## config.mk

```make
export PLATFORM = ihp-sg13g2
export DESIGN_NAME = output_pulse_stretcher_50mhz_25us
export DESIGN_NICKNAME = d
export VERILOG_FILES = /design/src/rtl/output_pulse_stretcher_pkg.sv /design/src/rtl/output_pulse_stretcher_channel.sv /design/src/rtl/output_pulse_stretcher_50mhz_25us.sv
export SDC_FILE = /design/constraint.sdc
export NUM_CORES = 1
export LEC_CHECK = 0
export ABC_AREA = 1
export BUFFER_PORTS_ARGS = -buffer_cell sg13g2_buf_2
export CORE_MARGIN = 20
export CORE_UTILIZATION = 29
export DETAILED_ROUTE_END_ITERATION = 10
export SYNTH_ARGS = -nofsm -noshare
export SYNTH_HDL_FRONTEND = slang
export SYNTH_SLANG_ARGS = --single-unit
```

## constraint.sdc

```tcl
create_clock -name iCLOCK -period 1.5 [get_ports iCLOCK]
set_input_delay 0.3 -clock iCLOCK [delete_from_list [all_inputs] [get_ports iCLOCK]]
set_output_delay 0.3 -clock iCLOCK [all_outputs]
set_load 0.01 [all_outputs]
```

## src/rtl/output_pulse_stretcher_pkg.sv

```systemverilog
// ---------------------------------------------------------------------------
// output_pulse_stretcher_pkg
// Shared definitions for the output pulse stretcher:
//   - state_t : per-channel FSM encoding (IDLE / HOLD / GAP)
//   - default timing constants for a 50MHz clock and a 25us timebase
// ---------------------------------------------------------------------------
package output_pulse_stretcher_pkg;

    typedef enum logic [1:0] {
        IDLE = 2'd0,
        HOLD = 2'd1,
        GAP  = 2'd2
    } state_t;

    localparam int TICK_DIV_25US_50MHZ = 1250;  // 1250 x 20ns = 25us
    localparam int HOLD_100MS          = 4000;  // 4000 x 25us = 100ms
    localparam int GAP_10MS            = 400;   //  400 x 25us = 10ms

endpackage

```

## src/rtl/output_pulse_stretcher_channel.sv

```systemverilog
// ---------------------------------------------------------------------------
// output_pulse_stretcher_channel
// One stretcher channel: FSM, tick down-counter and pending bit.
// Turns a single-cycle event into a pulse with a minimum high time, followed
// by a minimum low gap. Both times are counted in timebase ticks.
//
// Ports:
//   clk    in   system clock
//   rst_n  in   asynchronous active-low reset
//   tick   in   one-cycle timebase strobe shared by all channels
//   evt    in   event strobe (level high = event, sampled every posedge)
//   pulse  out  stretched output, registered
//   busy   out  high while not IDLE, registered
//
// Optional feature macro: OUTPUT_PULSE_STRETCHER_RETRIGGER_EN
//   defined   : an event during HOLD reloads the hold counter
//   undefined : events during HOLD are ignored
//
// State | meaning
// IDLE  | output low, waiting for an event
// HOLD  | output high, counting HOLD_TICKS down
// GAP   | output low, counting GAP_TICKS down, remembering events as pending
// ---------------------------------------------------------------------------
module output_pulse_stretcher_channel
    import output_pulse_stretcher_pkg::*;
#(
    parameter int HOLD_TICKS = HOLD_100MS,
    parameter int GAP_TICKS  = GAP_10MS,
    parameter int CNT_W      = 16
) (
    input  logic clk,
    input  logic rst_n,
    input  logic tick,
    input  logic evt,
    output logic pulse,
    output logic busy
);

`ifdef OUTPUT_PULSE_STRETCHER_RETRIGGER_EN
    localparam bit RETRIGGER = 1'b1;
`else
    localparam bit RETRIGGER = 1'b0;
`endif

    localparam logic [CNT_W-1:0] HOLD_LD = CNT_W'(HOLD_TICKS);
    localparam logic [CNT_W-1:0] GAP_LD  = CNT_W'(GAP_TICKS);
    localparam logic [CNT_W-1:0] CNT_ONE = CNT_W'(1);

    state_t           state_q, state_d;
    logic [CNT_W-1:0] cnt_q, cnt_d;
    logic             pend_q, pend_d;
    logic             pulse_q, busy_q;

    always_ff @(posedge clk or negedge rst_n) begin
        if (!rst_n) begin
            state_q <= IDLE;
            cnt_q   <= '0;
            pend_q  <= 1'b0;
            pulse_q <= 1'b0;
            busy_q  <= 1'b0;
        end else begin
            state_q <= state_d;
            cnt_q   <= cnt_d;
            pend_q  <= pend_d;
            // Outputs follow the next state so they are registered with
            // one clock of latency from the event.
            pulse_q <= (state_d == HOLD);
            busy_q  <= (state_d != IDLE);
        end
    end

    always_comb begin
        state_d = state_q;
        cnt_d   = cnt_q;
        pend_d  = pend_q;
        case (state_q)
            IDLE: begin
                pend_d = 1'b0;
                if (evt) begin
                    state_d = HOLD;
                    cnt_d   = HOLD_LD;
                end
            end
            HOLD: begin
                // A retrigger reload wins over a tick in the same cycle, so a
                // steady event stream never lets the counter expire.
                if (RETRIGGER && evt) begin
                    cnt_d = HOLD_LD;
                end else if (tick) begin
                    if (cnt_q == CNT_ONE) begin
                        if (GAP_TICKS == 0) begin
                            if (pend_q) begin
                                cnt_d  = HOLD_LD;
                                pend_d = 1'b0;
                            end else begin
                                state_d = IDLE;
                                cnt_d   = '0;
                            end
                        end else begin
                            state_d = GAP;
                            cnt_d   = GAP_LD;
                        end
                    end else begin
                        cnt_d = cnt_q - CNT_ONE;
                    end
                end
            end
            GAP: begin
                if (evt) begin
                    pend_d = 1'b1;
                end
                if (tick) begin
                    if (cnt_q == CNT_ONE) begin
                        // An event on the gap-ending tick counts as pending.
                        if (pend_q || evt) begin
                            state_d = HOLD;
                            cnt_d   = HOLD_LD;
                        end else begin
                            state_d = IDLE;
                            cnt_d   = '0;
                        end
                        pend_d = 1'b0;
                    end else begin
                        cnt_d = cnt_q - CNT_ONE;
                    end
                end
            end
            default: begin
                state_d = IDLE;
                cnt_d   = '0;
                pend_d  = 1'b0;
            end
        endcase
    end

    assign pulse = pulse_q;
    assign busy  = busy_q;

endmodule

```

## src/rtl/output_pulse_stretcher_50mhz_25us.sv

```systemverilog
// ---------------------------------------------------------------------------
// output_pulse_stretcher_50mhz_25us
// Stretches single-cycle status strobes into human-visible, glitch-free
// pulses for LED/indicator pads. A free-running prescaler produces a 25us
// tick (at 50MHz) shared by N independent stretcher channels.
//
// Ports:
//   iCLOCK   in   [1]    50MHz system clock
//   inRESET  in   [1]    asynchronous active-low reset
//   iEVENT   in   [N]    per-channel event strobes
//   oDATA    out  [N]    stretched pulses, registered
//   oBUSY    out  [N]    per-channel busy (HOLD or GAP), registered
//
// Optional feature macro: OUTPUT_PULSE_STRETCHER_RETRIGGER_EN
//   (retrigger during HOLD; handled inside output_pulse_stretcher_channel)
// ---------------------------------------------------------------------------
module output_pulse_stretcher_50mhz_25us
    import output_pulse_stretcher_pkg::*;
#(
    parameter int N          = 1,
    parameter int TICK_DIV   = TICK_DIV_25US_50MHZ,
    parameter int PRE_W      = 11,
    parameter int HOLD_TICKS = HOLD_100MS,
    parameter int GAP_TICKS  = GAP_10MS,
    parameter int CNT_W      = 16
) (
    input  logic         iCLOCK,
    input  logic         inRESET,
    input  logic [N-1:0] iEVENT,
    output logic [N-1:0] oDATA,
    output logic [N-1:0] oBUSY
);

    localparam logic [PRE_W-1:0] PRE_LAST = PRE_W'(TICK_DIV - 1);
    localparam logic [PRE_W-1:0] PRE_ONE  = PRE_W'(1);

    logic [PRE_W-1:0] pre_q;
    logic             tick;

    // Tick is decoded straight from the prescaler so it is low in reset
    // and high for exactly the one cycle where the prescaler sits at its end.
    assign tick = (pre_q == PRE_LAST);

    always_ff @(posedge iCLOCK or negedge inRESET) begin
        if (!inRESET) begin
            pre_q <= '0;
        end else if (tick) begin
            pre_q <= '0;
        end else begin
            pre_q <= pre_q + PRE_ONE;
        end
    end

    for (genvar g = 0; g < N; g++) begin : g_ch
        output_pulse_stretcher_channel #(
            .HOLD_TICKS (HOLD_TICKS),
            .GAP_TICKS  (GAP_TICKS),
            .CNT_W      (CNT_W)
        ) u_ch (
            .clk   (iCLOCK),
            .rst_n (inRESET),
            .tick  (tick),
            .evt   (iEVENT[g]),
            .pulse (oDATA[g]),
            .busy  (oBUSY[g])
        );
    end

endmodule

```

=== Yosys cells after proc, flatten, opt, wreduce, memory -nomap -nowiden ===
Index checks and enable logic that the tools add are counted.

* Add/subtract/negate cells: 2
* Eq/ne operators: 8
* Muxes and demuxes: 19
* Reductions and logical operators: 4

{| class="wikitable"
|+ Operator list
! kind !! count
|-
| $mux W16 || 5
|-
| $pmux W16 S3 || 1
|-
| $eq A16 B1 Y1 const B || 1
|-
| $sub A16 B1 Y16 const B || 1
|-
| $mux W12 || 1
|-
| $add A11 B1 Y11 const B || 1
|-
| $eq A11 B11 Y1 const B || 1
|-
| $mux W11 || 1
|-
| $mux W2 || 5
|-
| $pmux W2 S3 || 1
|-
| $eq A2 B1 Y1 const B || 2
|-
| $mux W1 || 4
|-
| $ne A2 B1 Y1 const B || 2
|-
| $reduce_and A3 Y1 || 1
|-
| $eq A2 B2 Y1 const B || 1
|-
| $logic_not A2 Y1 || 1
|-
| $ne A2 B2 Y1 const B || 1
|-
| $pmux W1 S2 || 1
|-
| $reduce_bool A2 Y1 || 1
|-
| $logic_or A1 B1 Y1 || 1
|}

* Bits in registers: 32
* Output and inout port bits: 2

=== Depth between registers and ports, before layout ===
* Depth after elaboration: 6
* Mapped depth: 9
* Mapped depth without buffers: 9

=== Cells and area by module ===
From an unflattened synthesis, not the netlist that was laid out.

* Cell total of the unflattened synthesis: 207
* Area total of the unflattened synthesis: 3,022.8 um^2

{| class="wikitable"
|+ Modules (own cells, without submodules)
! module !! instances !! cells an instance !! area an instance (um^2) !! sequential area each (um^2)
|-
| output_pulse_stretcher_channel || 1 || 155 || 2,126.4 || 979.8
|-
| output_pulse_stretcher_50mhz_25us || 1 || 52 || 896.3 || 538.9
|}

=== Worst setup path before layout ===
OpenSTA, ideal clock, no wires.

* Kind: flip-flop to flip-flop
* Start point: register pre_q[3]
* End point: register g_ch[0].u_ch.cnt_q[3]
* Arrival time: 888 ps
* Data required time: 1,374 ps
* Setup slack: 486 ps
* Stages on the path, launching flop included: 9
* Path buffers: 1
* Cell sequence: dfrbpq_1 inv_4 nand2_2 nor3_2 nand3_1 a21oi_2 buf_8 nand3_1 o21ai_1

* Word-level cells in the longest chain between the ends: 3
* Elaborated cells on any way between the ends: 4
* Classes of those cells: eq/ne: 3; reduce/logical: 1

{| class="wikitable"
|+ Ends and longest elaborated chain
! item !! RTL line !! text
|-
| start: declaration || output_pulse_stretcher_50mhz_25us.sv:37 || <nowiki>logic [PRE_W-1:0] pre_q;</nowiki>
|-
| start signal: assignment || output_pulse_stretcher_50mhz_25us.sv:50 || <nowiki>pre_q <= pre_q + PRE_ONE;</nowiki>
|-
| $eq A11 B11 Y1 * || output_pulse_stretcher_50mhz_25us.sv:42 || <nowiki>assign tick = (pre_q == PRE_LAST);</nowiki>
|-
| $ne A2 B1 Y1 (no line) || - ||
|-
| $reduce_and A3 Y1 (no line) * || - ||
|-
| end signal: assignment || output_pulse_stretcher_channel.sv:63 || <nowiki>cnt_q <= cnt_d;</nowiki>
|-
| end: declaration || output_pulse_stretcher_channel.sv:50 || <nowiki>logic [CNT_W-1:0] cnt_q, cnt_d;</nowiki>
|}

Every way passes the cells marked *; elsewhere a longest branch is shown, timed or not.
A chain may end at the register's enable or synchronous reset.

=== Final worst setup path ===
* Start point: register pre_q[3]
* End point: register g_ch[0].u_ch.cnt_q[14]

The elaborated chain is that of the path after synthesis.

==> impl_metrics.ini <==
[run_status]
status = finished, final reports clean

[clock_tree]
postCtsSetupBuffers = 0
cts_hold_buf = 0
cts-root-buf = buf_4
htree_levels = 3
cts_resized = 0
clk_latency_ps = 220
cts_buffers = 9
clock_sinks = 31
cts.clk_slew.worst_paths_ps = 40
cts_tree = built
cts.path.max_buffers = 2

[critical_path]
start_kind = flop
end_kind = flop
cp_cell_sequence = inv_4 > nand2_2 > nor3_2 > nand3_1 > a21oi_2 > buf_1 > nand3_1 > o21ai_1
worst-path-buf-inv = 2
critical_path.max_stage_delay_ps = 220
required_ps = 1590
crit_path_top_delay_cell = dfrbpq_1
cp.arrival_ps = 1360
cp_top_family = simple AND/OR/NAND/NOR gates
cp_common_cell = nand3_1
setup.worst_path.class = flop to flop
cp_max_fo = 8

[timing]
hold_ws_ps = 294.1
period_needed_ps = 1271
slew_headroom_pct = 89.35
final_hold_viol_count = 0
skew_ps = 6.672
rsz0062_at_grt = false
fin_crit_sh_pct = 84.70
clock.fmax_ghz = 0.7871
setup_viol = 0
worst_pin_slew_ps = 266.9
fin_setup_tns_ps = 0
drv_fanout = 0
drv_slew = 0
fin_ws_ps = 229.5

[detailed_routing]
drt_first_pass_iters = 4
metal3RoutedLength_mm = 2.259
drtAntennaViolNets = 0
num_vias = 1456
drtIter0Drc = 64
route.detailed.drc = 0
dr_wl_metal4_um = 85
wl_mm = 4.998
wl_per_cell_um = 20.15
vias_per_cell = 5.871
metal2_length_mm = 2.642

[logic_synthesis]
synth_common_cells = nor2_1 (38), dfrbpq_1 (31), nand2_1 (31), inv_1 (21), nand3_1 (17)
synth_top_area_share_pct = 46.71
yosysTopAreaCell = dfrbpq_1
synth_cells = 227
yosys-top-cells-area = dfrbpq_1 (47%), nor2_1 (8.5%), nand2_1 (6.9%), nand3_1 (4.7%), xnor2_1 (4.0%)
syn_area_um2 = 3251
yosys.cell_types.count = 26
synth_most_common_cell = nor2_1
synth_area_per_cell_um2 = 14.32
seq_area_frac_synth_pct = 46.71
synth_fp_nets = 230
ys_warn_count = 1
ys_ff_latch = 31
synth_flop_cell = dfrbpq_1

[floorplanning]
fp.dieH_um = 145.9
dieWidth_um = 145.9
initial_core_util_pct = 30.17
tapCellCount = 0
core_area_um2 = 10780
core.rowCount = 27
io-pin-count = 5
fp.dieArea_um2 = 21280

[run]
cap_violations = 0

[placement]
place_ws_ps = 229.5
numPortBuffers = 4
gp_congestion = 0.4666
dp.cells = 238
placed_cell_area_um2 = 3308
dp_hpwl_mm = 3.870

[final_layout]
diodes = 0
drive_above_1_share_pct = 14.92
fill_cells = 727
fin_nets = 252
finalInstanceArea_um2 = 3444
stdcell_count = 248
area_growth_pct = 5.915

[global_route]
antenna_found_initial = 0
overflow = 0
track_usage_pct = 3.434
grt_max_degree = 9
grt_pass1_vias = 1514
grt_pass1_wl_mm = 8.344

[power_and_ir_drop]
powerDensity_nw_per_um2 = 639.0
irDropWorstVdd_mv = 3.306
leakage_nw = 466.4

[hold_path]
holdCritPathClass = flop to flop
-- path summary, 6_finish.rpt --
path / slack (ps) / cells past startpoint / endpoint / from
max reg2reg: 230 / 8 / g_ch[0].u_ch.cnt_q[14] / pre_q[3]
max in group asynchronous: 870 / 3 / g_ch[0].u_ch.cnt_q[11] / inRESET
max: 230 / 8 / g_ch[0].u_ch.cnt_q[14] / pre_q[3]
min: 290 / 2 / pre_q[10] / pre_q[10]
min reg2reg: 290 / 2 / pre_q[10] / pre_q[10]
min in group asynchronous: 320 / 1 / pre_q[6] / inRESET
-- cells by family after synthesis --
kind of cell    count (synthesis)  synth area share (%)
flops                          31                 46.71
xor+xnor                       10                 4.464
simple gates                  133                 35.32
compound gates                 27                 7.756
buf+inv                        26                 5.748
-- layout by cell type (no fill, tap or decap), types with 5 or more instances in the layout --
master and count:
nand2_1 31, nor2_1 38, nand3_1 17, dfrbpq_1 31, nand2_2 7, nor2b_1 5, a21oi_1 13, o21ai_1 12
buf_2 5, nor2_2 7, nand2b_1 6, nor3_1 9, buf_4 9, inv_1 22, xnor2_1 9, buf_1 8
-- stage by stage --
stage          util (%)  power (mW)
2_1_floorplan         -       1.691
3_3_place_gp      30.69       1.786
3_5_place_dp      30.69       1.790
4_1_cts           31.95       2.208
5_1_grt           31.95       2.312
6_report          31.95       2.201
-- cell type report --
cell class	instances	area [um^2]	area share, %
multi-input cells	170	1546	44.89
flip-flops and latches	31	1519	44.10
inverters	24	139.7	4.057
clock buffers	9	130.6	3.793
repair buffers	13	103.4	3.003
clock inverters	1	5.443	0.1581
-- per-layer routing --
metal / GRT usage, % / part of all wire (%)
Metal4: 0 / 1.7
Metal2: 7.834 / 53
Metal5: 0 / 0.20
Metal3: 6.088 / 45
-- worst reg2reg max path: stages, from the launching register on --
cell      delay, ps
dfrbpq_1        220
inv_4            40
nand2_2          50
nor3_2           90
nand3_1         190
a21oi_2         200
buf_1           200
nand3_1         110
o21ai_1          50
-- flip-flops by register name (all words and copies together), names as in the netlist --
signal             count
g_ch.u_ch.busy         1
g_ch.u_ch.pulse        1
g_ch.u_ch.state_q      1
g_ch.u_ch.cnt_q       16
pre_q                 11
g_ch.u_ch.pend_q       1
-- where the power goes --
group	total [mW]	switching (mW)	internal, mW
clock network	0.416	0.195	0.221
registers	1.36	0.0851	1.28
logic	0.423	0.246	0.177
Note: power is estimated with default switching activity, not from simulation.
